**config.mk**
```make
export PLATFORM = asap7
export DESIGN_NAME = main_ctrl
export DESIGN_NICKNAME = d
export VERILOG_FILES = /design/src/rtl/main_ctrl.sv
export SDC_FILE = /design/constraint.sdc
export NUM_CORES = 1
export LEC_CHECK = 0
export BUFFER_PORTS_ARGS = -buffer_cell BUFx2_ASAP7_75t_R
export CORE_MARGIN = 1
export CORE_UTILIZATION = 40
export CORNER = TC
export DETAILED_ROUTE_END_ITERATION = 6
export GPL_TIMING_DRIVEN = 0
export PLACE_DENSITY = 0.7
export SYNTH_ARGS = -nofsm -noshare
export SYNTH_HDL_FRONTEND = slang
export SYNTH_SLANG_ARGS = --single-unit
```
**constraint.sdc**
```tcl
# times in ps, capacitances in fF
create_clock -name clk -period 280 [get_ports clk]
set_clock_uncertainty 20 [all_clocks]
set_input_delay 28 -clock clk [delete_from_list [all_inputs] [get_ports clk]]
set_output_delay 28 -clock clk [all_outputs]
set_load 5 [all_outputs]
```
**src/rtl/main_ctrl.sv**
```systemverilog
// Game-of-Life command decoder: turns PS/2 set-2 make codes into one-cycle command pulses
// for the viewport and evolution engines, and holds the zoom width and run/edit mode.
module main_ctrl #(
  parameter logic [7:0] VW_DEFAULT = 8'd32,
  parameter logic [7:0] VW_MIN     = 8'd8,
  parameter logic [7:0] VW_MAX     = 8'd128,
  parameter logic [7:0] VW_STEP    = 8'd8
) (
  input  logic       clk,
  input  logic       rst,
  input  logic [7:0] ps2_byte,
  input  logic       ps2_state,
  output logic [6:0] win_ctrl_cmd,
  output logic [6:0] envo_ctrl_cmd,
  output logic [7:0] view_width,
  output logic       mode
);

  // state     | meaning
  // MODE_EDIT | paused; cell edit, single step and random seed allowed
  // MODE_RUN  | evolution running; edit-only keys ignored
  typedef enum logic {MODE_EDIT = 1'b0, MODE_RUN = 1'b1} mode_e;

  mode_e      mode_q, mode_d;
  logic       prev_q, prev_d;
  logic       brk_q, brk_d;
  logic       ext_q, ext_d;
  logic [6:0] win_q, win_d;
  logic [6:0] envo_q, envo_d;
  logic [7:0] vw_q, vw_d;
  logic       accept;
  logic       edit;

  always_ff @(posedge clk or negedge rst) begin
    if (!rst) begin
      mode_q <= MODE_EDIT;
      prev_q <= 1'b0;
      brk_q  <= 1'b0;
      ext_q  <= 1'b0;
      win_q  <= '0;
      envo_q <= '0;
      vw_q   <= VW_DEFAULT;
    end else begin
      mode_q <= mode_d;
      prev_q <= prev_d;
      brk_q  <= brk_d;
      ext_q  <= ext_d;
      win_q  <= win_d;
      envo_q <= envo_d;
      vw_q   <= vw_d;
    end
  end

  always_comb begin
    accept = ps2_state & ~prev_q;
    edit   = (mode_q == MODE_EDIT);
    prev_d = ps2_state;
    brk_d  = brk_q;
    ext_d  = ext_q;
    win_d  = '0;
    envo_d = '0;
    vw_d   = vw_q;
    mode_d = mode_q;
    if (accept) begin
      if (brk_q) begin
        // byte following F0 is the released key: swallow it
        brk_d = 1'b0;
        ext_d = 1'b0;
      end else if (ps2_byte == 8'hF0) begin
        brk_d = 1'b1;
      end else if (ps2_byte == 8'hE0) begin
        ext_d = 1'b1;
      end else if (ext_q) begin
        ext_d = 1'b0;
        case (ps2_byte)
          8'h75:   win_d[0] = 1'b1;
          8'h72:   win_d[1] = 1'b1;
          8'h6B:   win_d[2] = 1'b1;
          8'h74:   win_d[3] = 1'b1;
          default: ;
        endcase
      end else begin
        case (ps2_byte)
          8'h1D: win_d[0] = 1'b1;
          8'h1B: win_d[1] = 1'b1;
          8'h1C: win_d[2] = 1'b1;
          8'h23: win_d[3] = 1'b1;
          8'h24: begin
            win_d[4] = 1'b1;
            vw_d = (vw_q <= VW_MIN + VW_STEP) ? VW_MIN : vw_q - VW_STEP;
          end
          8'h15: begin
            win_d[5] = 1'b1;
            vw_d = (vw_q >= VW_MAX - VW_STEP) ? VW_MAX : vw_q + VW_STEP;
          end
          8'h5A: win_d[6] = edit;
          8'h29: begin
            if (edit) begin
              mode_d    = MODE_RUN;
              envo_d[0] = 1'b1;
            end else begin
              mode_d    = MODE_EDIT;
              envo_d[1] = 1'b1;
            end
          end
          8'h31: envo_d[2] = edit;
          8'h21: begin
            envo_d[3] = 1'b1;
            mode_d    = MODE_EDIT;
          end
          8'h2D: envo_d[4] = edit;
          8'h79: envo_d[5] = 1'b1;
          8'h7B: envo_d[6] = 1'b1;
          default: ;
        endcase
      end
    end
  end

  assign win_ctrl_cmd  = win_q;
  assign envo_ctrl_cmd = envo_q;
  assign view_width    = vw_q;
  assign mode          = mode_q;

endmodule

```
Word level (Yosys, flattened, before mapping)
Cells that the tools add are included.
{"block": "totals", "in_bits": 11, "out_inout_bits": 23, "ff_bits": 26}
{"block": "classes", "magnitude_cmp": 2, "n_addsub": 2, "n_eq_ne": 20, "bitwise_logic": 7, "reduce_logical": 5, "n_mux": 39}
{"operator": "7-bit 2-to-1 mux", "count": 9}
{"operator": "8-bit by 7-bit == test with 1-bit output (second input constant)", "count": 7}
{"operator": "8-bit by 6-bit == test with 1-bit output (second input constant)", "count": 6}
{"operator": "8-bit by 5-bit == test with 1-bit output (second input constant)", "count": 4}
{"operator": "1-bit 2-to-1 mux", "count": 23}
{"operator": "8-bit == test (second input constant)", "count": 2}
{"operator": "8-bit 2-to-1 mux", "count": 2}
{"operator": "8-bit case mux with 2 select lines", "count": 1}
{"operator": "6-bit AND reduction", "count": 2}
{"operator": "8-bit by 4-bit adder with 8-bit output (second input constant)", "count": 1}
{"operator": "8-bit by 7-bit >= comparator with 1-bit output (second input constant)", "count": 1}
{"operator": "8-bit by 5-bit less-or-equal comparator with 1-bit output (second input constant)", "count": 1}
{"operator": "8-bit by 4-bit subtractor with 8-bit output (second input constant)", "count": 1}
{"operator": "1-bit NOT", "count": 6}
{"operator": "4-bit 2-to-1 mux", "count": 1}
{"operator": "2-bit nonzero test", "count": 2}
{"operator": "3-bit 2-to-1 mux", "count": 1}
{"operator": "2-bit 2-to-1 mux", "count": 1}
{"operator": "2-bit inequality test (second input constant)", "count": 1}
{"operator": "1-bit case mux with 2 select lines", "count": 1}
{"operator": "2-bit AND reduction", "count": 1}
{"operator": "1-bit AND", "count": 1}

Longest topological paths before layout
Gate-level depths: netlist (run 1).
{"block": "depth", "depth_word": 7, "mapped_depth": 7, "mapped_depth_nobuf": 5}

Worst setup path before layout (run 1)
No wires, ideal clock.
{"block": "synth_timing", "path_type": "input -> register", "start": "input ps2_byte[0]", "end": "register vw_q[7], in the netlist view_width[7]", "path_slack_ps": -0.2, "setup_ps": 8.6, "stages": 7, "path_buffers": 2, "arrival_time_ps": 251.6, "t_required_ps": 251.4, "cell_sequence": "BUFx3 OR4x1 OR5x1 OA21x2 BUFx6f OR5x1 AO32x1"}
{"block": "synth_via", "elab_chain_len": 3}
{"item": "start, declared", "line": "11", "source": "input logic [7:0] ps2_byte,"}
{"item": "8-bit by 5-bit == test with 1-bit output (tied with other cells)", "line": "83", "source": "case (ps2_byte)"}
{"item": "2-bit nonzero test (no line) or 1-bit NOT (tied branches)"}
{"item": "6-bit AND reduction (no line)"}
{"item": "end signal, assigned", "line": "50", "source": "vw_q <= vw_d;"}
{"item": "end, declared", "line": "30", "source": "logic [7:0] vw_q, vw_d;"}
Several ways; a longest one is shown, not always the timed one.
A chain may end at the register's enable or synchronous reset.

Final worst setup path (run 1)
{"block": "layout_timing", "start": "register prev_q", "end": "register mode_q, in the netlist mode"}
{"block": "layout_via", "elab_chain_len": 3}
{"item": "start, declared", "line": "25", "source": "logic prev_q, prev_d;"}
{"item": "start signal, assigned", "line": "45", "source": "prev_q <= prev_d;"}
{"item": "1-bit NOT", "line": "55", "source": "accept = ps2_state & ~prev_q;"}
{"item": "1-bit AND", "line": "55"}
{"item": "6-bit AND reduction (no line)"}
{"item": "end signal, assigned", "line": "44", "source": "mode_q <= mode_d;"}
{"item": "end, declared", "line": "24", "source": "mode_e mode_q, mode_d;"}
Every way passes these cells.

==> results_dict.tcl, run 1 <==
set metrics [dict create \
    status "finished clean" \
    die_x_microns 9.21 \
    nets 250 \
    cts_max_path_buffers 2 \
    hp-class "in2reg" \
    via_per_inst 5.62 \
    netlist_area_sq_um 20.8 \
    synth_fa_ha_area_share_pct 0 \
    tritoncts "done" \
    dieArea_sq_um 84.8 \
    core_sq_um 50.4 \
    p_leak_nw 22.0 \
    maxSlewViolCount 0 \
    grt_pass1_vias 1520 \
    drc_errors 0 \
    grt-ovfl-total 0 \
    track_usage_pct 5.68 \
    globalplace.congestion 0.477 \
    htree_levels 1 \
    die_h_microns 9.21 \
    tightest_slew_ps 97.9 \
    drtIter0Drc 64 \
    setup_viol 0 \
    grt_pass1_wl_microns 642 \
    cts-resized-gates 0 \
    place.detailed.hpwl_microns 292 \
    synth_comb_area_leader "simple AND/OR/NAND/NOR gates" \
    crit_required_ps 293 \
    vdd_ir_drop_max_uv 1880 \
    fmax_mhz 3670 \
    area_delta_synth_final_pct 33.0 \
    startpoint_type "register" \
    cts-buffers-inserted 3 \
    synth_cells 159 \
    end_kind "register" \
    start_util_pct 41.2 \
    synth_compound_area_share_pct 13.6 \
    yosys-top-cells-area "DFFASRHQNx1 42%, INVx1 6.5%, AND3x1 4.2%" \
    synth-simple-area-share_pct 28.0 \
    ant_nets 0 \
    grt_max_degree 24 \
    drt-pass1-iter-count 2 \
    final_common_cell "BUFx2" \
    via_count 1631 \
    synth_area_per_cell_sq_um 0.131 \
    maxCapViolations 0 \
    num_rows 26 \
    hold_viol_final 0 \
    dpl_cell_area_sq_um 25.2 \
    clkLatencyLatePin_ps 49 \
    n_antenna_cell 0 \
    post_drt_wl_per_cell_microns 1.33 \
    worst_slew_margin_rel_pct 69.4 \
    ios 34 \
    cts_root_buf "BUFx2" \
    yosysWarnings 1 \
    setup.worst_path.class "reg2reg" \
    final_area_sq_um 27.7 \
    final_layout_size_suffix_gt1_share_pct 40.8 \
    synth_top_area_share_pct 41.9 \
    synth-seq-cells 23 \
    timing.final.crit_share_pct 97.4 \
    clkSlewWorstSetupHoldPaths_ps 40 \
    synth_top_area_cell "DFFASRHQNx1" \
    p_per_area_nw_per_um2 5990 \
    fin_crit_ps 273 \
    hold_slack_ps 1.69 \
    ys_types 31 \
    synth_xor_area_share_pct 3.86 \
    clkSinkCount 23 \
    io_buffers 25 \
    arrival_ps 286 \
    seq_area_frac_synth_pct 41.9 \
    layout_common_cells "52 x BUFx2, 31 x INVx1, 23 x DFFASRHQNx1, 23 x TIEHIx1, 10 x AND3x1" \
    cp_max_fo 5 \
    drt-total-wl_microns 387 \
    rsz0062_at_grt "false" \
]
## where the power goes
part           switching [mW]  total [mW]  internal, mW
combinational          0.0255      0.0463        0.0208
clock                  0.0290      0.0551        0.0261
sequential            0.00253      0.0642        0.0617
## metal layers
metal,GRT usage (%),routed length (microns)
M7,0,0
M6,0,0
M5,2.29,14
M4,1.33,35
M3,11.2,184
M2,12.8,152
## per-stage QoR
step | setup WS [ps] | setup TNS, ps | util, % | instances | total power [mW]
floorplan | 8.56 | 0 | - | 183 | 0.0973
global placement | -19.8 | -32.6 | 49.9 | 260 | 0.105
detailed placement | -20.0 | -32.8 | 49.9 | 260 | 0.105
CTS | 3.61 | 0 | 54.3 | 287 | 0.166
global route | 3.11 | 0 | 54.9 | 290 | 0.171
finish | 7.16 | 0 | 54.9 | 290 | 0.166
## timing repair
item,CTS,global route
setup buffers,4,3
pin swaps,0,0
setup endpoints to repair,3,1
endpoints found under the hold margin,40,0
hold buffers,19,0
## logic make-up after synthesis
| group | after synthesis |
|---|---|
| simple gates | 61 |
| xor+xnor | 5 |
| buf+inv | 43 |
| flops | 23 |
| compound gates | 25 |
| other cells | 2 |
## area by class of cell
cell class                      instances  area (sq um)
Buffer                                 11          1.12
Clock buffer                            4         0.423
Fill cell                             310          22.8
Inverter                               32          1.41
Multi-Input combinational cell         91          9.45
Sequential cell                        23          8.72
Tap cell                               52          1.52
Tie cell                               26          1.14
Timing Repair Buffer                   51          3.88
## cell usage after synthesis (all sizes together)
master     instances
AND2               9
AND3              10
AND4               9
AND5               6
AO21               3
AO22               2
AO32               3
AOI21              1
AOI211             1
AOI22              1
BUF               11
DFFASRHQN         23
INV               32
NAND2              4
NOR2               9
OA21               8
OA211              2
OAI21              4
OR2                3
OR3                5
OR4                3
OR5                3
TIEHI              1
TIELO              1
XNOR2              5
## flip-flops by register name, indices dropped and copies added, names as in the netlist
| register | flops |
|---|---|
| ext_q | 1 |
| envo_ctrl_cmd | 7 |
| view_width | 5 |
| win_ctrl_cmd | 7 |
| brk_q | 1 |
| mode | 1 |
| prev_q | 1 |
## final timing paths
check / cells past startpoint / endpoint / slack (ps) / startpoint
setup / recovery: 4 / mode$_DFFE_PN0P_ / 7 / prev_q$_DFF_PN0_
hold / removal: 4 / ext_q$_DFFE_PN0P_ / 2 / ps2_byte[4]
setup reg to reg: 4 / mode$_DFFE_PN0P_ / 7 / prev_q$_DFF_PN0_
hold reg to reg: 1 / envo_ctrl_cmd[0]$_DFF_PN0_ / 59 / mode$_DFFE_PN0P_
max in group asynchronous: 4 / view_width[5]$_DFFE_PN1P_ / 173 / rst
min in group asynchronous: 4 / win_ctrl_cmd[1]$_DFF_PN0_ / 12 / rst
## critical path, cell delays in order, from the launching register on
cell	delay (ps)
DFFASRHQNx1	74
AND4x1	51
AND5x1	56
AND3x1	32
OR2x2	22
(Power assumes the default switching activity.)
==> run 2, diff against run 1 <==
--- a/config.mk
+++ b/config.mk
@@ -11,7 +11,7 @@
 export CORNER = TC
 export DETAILED_ROUTE_END_ITERATION = 6
 export GPL_TIMING_DRIVEN = 0
-export PLACE_DENSITY = 0.7
+export PLACE_DENSITY = 0.68
 export SYNTH_ARGS = -nofsm -noshare
 export SYNTH_HDL_FRONTEND = slang
 export SYNTH_SLANG_ARGS = --single-unit
==> constraint.sdc (replaced) <==
# times in ps, capacitances in fF
create_clock -name clk -period 330 [get_ports clk]
set_clock_uncertainty 20 [all_clocks]
set_input_delay 99 -clock clk [delete_from_list [all_inputs] [get_ports clk]]
set_output_delay 99 -clock clk [all_outputs]
set_load 5 [all_outputs]
==> results_dict.tcl, run 2 (synthesis gave the netlist of run 1 again) <==
set metrics [dict create \
    fmax_mhz 3140 \
    place_inst 260 \
    final_area_sq_um 25.9 \
    final_layout_size_suffix_gt1_share_pct 34.9 \
    p_int_uw 79.5 \
    track_usage_pct 5.48 \
    cp_max_fo 8 \
    p_per_area_nw_per_um2 4860 \
    p_sw_share_pct 36.9 \
    clkSinkCount 23 \
    crit_required_ps 355 \
    routed-wl-m4_microns 31 \
    p_seq_share_pct 43.7 \
    place.detailed.hpwl_microns 291 \
    layout_common_cells "34 x BUFx2, 30 x INVx1, 23 x DFFASRHQNx1, 23 x TIEHIx1, 10 x AND3x1" \
    clkSlewWorstSetupHoldPaths_ps 37 \
    ctsHoldBuffers 0 \
    layout.cells.non_filler 267 \
    nets 227 \
    grt_pass1_wl_microns 611 \
    io_buffers 25 \
    ant_nets 0 \
    cp_cell_sequence "BUFx2 > INVx1 > OR5x2 > OA21x2 > BUFx6f > OR5x1 > AO32x1" \
    setup_viol 0 \
    status "finished clean" \
    setup_tns_ps 0 \
    maxSlewViolCount 0 \
    wl_m2_microns 150 \
    hp-class "in2reg" \
    grt-ovfl-total 0 \
    core_sq_um 50.4 \
    cts_max_path_buffers 2 \
    drc_errors 0 \
    globalplace.congestion 0.481 \
    startpoint_type "input pin" \
    via_per_inst 5.80 \
    grt_max_degree 24 \
    cts_root_buf "BUFx2" \
    die_x_microns 9.21 \
    htree_levels 1 \
    fin_crit_ps 319 \
    arrival_ps 344 \
    dpl_cell_area_sq_um 25.4 \
    highest_layer "M5" \
    final_common_cell "BUFx2" \
    hold_slack_ps 30.9 \
    timing.final.crit_share_pct 96.6 \
    grt_pass1_vias 1377 \
    ios 34 \
    p_sw_uw 46.5 \
    n_antenna_cell 0 \
    post_drt_wl_per_cell_microns 1.40 \
    tritoncts "done" \
    dieArea_sq_um 84.8 \
    hold_viol_final 0 \
    start_util_pct 41.2 \
    maxCapViolations 0 \
    drt-pass1-iter-count 3 \
    num_rows 26 \
    drt-total-wl_microns 375 \
    m3_length_microns 175 \
    die_h_microns 9.21 \
    worst_slew_margin_rel_pct 69.2 \
    finalPower_uw 126 \
    cp_slowest_stage_delay_ps 66 \
    worst_path_max_delay_cell "OR5x2" \
    tightest_slew_ps 98.6 \
    p_leak_nw 20.1 \
    rsz0062_at_grt "false" \
    drtIter0Drc 67 \
    p_clk_share_pct 28.8 \
    area_delta_synth_final_pct 24.7 \
    setup.worst_path.class "in2reg" \
    clkLatencyLatePin_ps 48 \
    comb_power_share_pct 27.5 \
    vdd_ir_drop_max_uv 1390 \
    cts-buffers-inserted 3 \
    end_kind "register" \
    via_count 1549 \
]
## run 2: cell count changes in the layout (fill, tap and decap cells not counted)
cell / previous run / this run
BUFx10: 1 / 0
BUFx6f: 5 / 4
INVx1: 31 / 30
INVx2: 1 / 2
BUFx2: 52 / 34
BUFx12f: 0 / 1
BUFx3: 8 / 4
## run 2: area by class of cell
class	instances	area [sq um]
timing repair buffer	28	2.08
inverter	32	1.43
fill	288	24.5
clock buffer	4	0.292
buffer	11	1.30
tap	52	1.52
sequential	23	8.72
multi-input combinational	91	9.45
tie	26	1.14
## run 2: power by group through the flow
stage	logic, mW	clock network, mW	registers, mW
floorplan	0.0264	0	0.0568
global placement	0.0328	0	0.0571
detailed placement	0.0330	0	0.0572
CTS	0.0330	0.0369	0.0552
global route	0.0362	0.0399	0.0552
finish	0.0346	0.0364	0.0551
## run 2: worst paths after layout
path                                        start                         end  slack [ps]  depth (start not counted)
worst max-delay path                  ps2_byte[2]   view_width[7]$_DFFE_PN0P_          11                          7
worst min-delay path                    ps2_state            prev_q$_DFF_PN0_          31                          1
worst max register to register  ext_q$_DFFE_PN0P_   view_width[7]$_DFFE_PN0P_          32                          4
worst min register to register   mode$_DFFE_PN0P_  envo_ctrl_cmd[0]$_DFF_PN0_          60                          1
max in group asynchronous                     rst   view_width[5]$_DFFE_PN1P_         200                          1
min in group asynchronous                     rst  envo_ctrl_cmd[3]$_DFF_PN0_          38                          1
## run 2: worst max-delay path: cells and delay by family
family                 cells  cell delay [ps]
AND/OR/NAND/NOR            2              113
AO/OA/AOI/OAI              2               61
buffers and inverters      3               68
## run 2: stage by stage
stage,setup slack [ps],util (%)
6_report,11.1,51.4
5_1_grt,4.09,51.4
4_1_cts,8.55,50.9
3_5_place_dp,-40.5,50.3
3_3_place_gp,-40.5,50.3
2_1_floorplan,-6.30,-
## run 2: what timing repair did
action / CTS / global route
setup buffers: 0 / 3
gates resized for setup: 0 / 0
setup endpoints to repair: 0 / 1
hold endpoints to repair: 0 / 0
## run 2: layer usage
layer | track usage, % | up-vias
M7 | 0 | -
M6 | 0 | 0
M5 | 2.43 | 0
M4 | 1.95 | 19
M3 | 9.99 | 93
M2 | 12.6 | 817
M1 | - | 620
==> run 3, diff against run 2 <==
--- a/config.mk
+++ b/config.mk
@@ -7,11 +7,11 @@
 export LEC_CHECK = 0
 export BUFFER_PORTS_ARGS = -buffer_cell BUFx2_ASAP7_75t_R
 export CORE_MARGIN = 1
-export CORE_UTILIZATION = 40
+export CORE_UTILIZATION = 45
 export CORNER = TC
 export DETAILED_ROUTE_END_ITERATION = 6
 export GPL_TIMING_DRIVEN = 0
-export PLACE_DENSITY = 0.68
+export PLACE_DENSITY = 0.66
 export SYNTH_ARGS = -nofsm -noshare
 export SYNTH_HDL_FRONTEND = slang
 export SYNTH_SLANG_ARGS = --single-unit
==> results_dict.tcl, run 3 (synthesis gave the netlist of run 1 again) <==
set metrics [dict create \
    cts_setup_buffers 0 \
    top_usage_layer "M2" \
    vdd_ir_drop_max_uv 1230 \
    core_sq_um 43.7 \
    cts-resized-gates 0 \
    p_per_area_nw_per_um2 4890 \
    rsz0062_at_grt "false" \
    grt_pass1_wl_microns 662 \
    grt_max_degree 24 \
    cp_cell_sequence "INVx1 > BUFx2" \
    htree_levels 1 \
    clkLatencyLatePin_ps 48 \
    cp_num_buf_inv 2 \
    cts-buffers-inserted 3 \
    area_delta_synth_final_pct 22.9 \
    nets 224 \
    maxSlewViolCount 0 \
    ctsHoldBuffers 0 \
    cp_slowest_stage_delay_ps 89 \
    fmax_mhz 3120 \
    p_sw_share_pct 37.1 \
    tightest_slew_ps 100 \
    grtUsagem2_pct 14.7 \
    globalplace.congestion 0.502 \
    via_count 1574 \
    worst_path_max_delay_cell "DFFASRHQNx1" \
    cts_root_buf "BUFx2" \
    routed-wl-m4_microns 43 \
    setup_viol 0 \
    utilization_pct 58.4 \
    maxCapViolations 0 \
    io_buffers 25 \
    end_kind "output port" \
    hold_viol_final 0 \
    n_antenna_cell 0 \
    timing.final.crit_share_pct 97.3 \
    via_per_inst 6.05 \
    tritoncts "done" \
    arrival_ps 202 \
    dieArea_sq_um 77.4 \
    place.detailed.hpwl_microns 311 \
    layout_common_cells "34 x BUFx2, 30 x INVx1, 23 x DFFASRHQNx1, 23 x TIEHIx1, 10 x AND3x1" \
    final_layout_size_suffix_gt1_share_pct 34.0 \
    die_x_microns 8.80 \
    grt-ovfl-total 0 \
    startpoint_type "register" \
    drtIter0Drc 44 \
    ant_nets 0 \
    worst_slew_margin_rel_pct 68.6 \
    grt_pass1_vias 1470 \
    comb_power_share_pct 26.6 \
    start_util_pct 47.5 \
    hold_slack_ps 32.4 \
    clkSinkCount 23 \
    cts_max_path_buffers 2 \
    m3_length_microns 190 \
    p_sw_uw 46.3 \
    p_clk_share_pct 29.1 \
    clkSlewWorstSetupHoldPaths_ps 36 \
    fin_crit_ps 321 \
    hp-class "in2reg" \
    ios 34 \
    m3_usage_pct 12.6 \
    drt-total-wl_microns 388 \
    drc_errors 0 \
    cp_max_fo 6 \
    die_h_microns 8.80 \
    p_leak_nw 19.6 \
    final_common_cell "BUFx2" \
    num_rows 24 \
    wl_m2_microns 142 \
    track_usage_pct 6.56 \
    crit_required_ps 211 \
    crit_family "flip-flops" \
    p_int_uw 78.5 \
    setup.worst_path.class "reg2out" \
    p_seq_share_pct 44.3 \
    status "finished clean" \
    post_drt_wl_per_cell_microns 1.49 \
    grt_util_m4_pct 2.47 \
    drt-pass1-iter-count 2 \
]
run 3: cell count changes in the layout (fill, tap and decap cells not counted), sizes merged:
cell,delta
BUF,-3
run 3: path summary, 6_finish.rpt:
kind	start	to	slack, ps	depth (start not counted)
min reg2reg	brk_q$_DFFE_PN0P_	brk_q$_DFFE_PN0P_	62	2
max	view_width[4]$_DFFE_PN0P_	view_width[4]	9	2
min in group asynchronous	rst	envo_ctrl_cmd[3]$_DFF_PN0_	37	1
min	ps2_state	prev_q$_DFF_PN0_	32	1
max in group asynchronous	rst	view_width[5]$_DFFE_PN1P_	198	1
max reg2reg	ext_q$_DFFE_PN0P_	view_width[7]$_DFFE_PN0P_	31	4
run 3: worst reg2reg max path, delay by kind of cell, from the launching register on:
family             cells  stage delay [ps]
AOI/OAI and AO/OA      2               77
and+or+nand+nor        2              111
DFF                    1               87
run 3: cell type report:
type | instances | area, sq um
fill | 259 | 18.2
multi-input combinational | 91 | 9.45
sequential | 23 | 8.72
timing repair buffer | 25 | 1.82
inverter | 32 | 1.43
tap | 48 | 1.40
buffer | 11 | 1.30
tie | 26 | 1.14
clock buffer | 4 | 0.292
run 3: layer usage:
layer	vias up	part of all wire (%)
M5	0	3.1
M3	100	49
M1	614	-
M7	-	0
M2	842	37
M4	18	11
M6	0	0
run 3: metrics by stage:
step / setup TNS, ps / worst slack (ps) / instances / total power [mW] / area [sq um]
detailed placement: -108 / -40.3 / 256 / 0.0902 / 25.3
CTS: 0 / 8.69 / 260 / 0.125 / 25.5
global placement: -109 / -41.3 / 256 / 0.0898 / 25.3
global route: 0 / 0.494 / 260 / 0.129 / 25.5
finish: 0 / 8.98 / 260 / 0.125 / 25.5
floorplan: -6.30 / -6.30 / 183 / 0.0832 / 22.0
run 3: power groups by stage:
stage | clock network [mW] | logic (mW) | registers (mW)
floorplan | 0 | 0.0264 | 0.0568
finish | 0.0363 | 0.0332 | 0.0552
global placement | 0 | 0.0327 | 0.0572
detailed placement | 0 | 0.0330 | 0.0572
CTS | 0.0369 | 0.0331 | 0.0552
global route | 0.0390 | 0.0349 | 0.0554
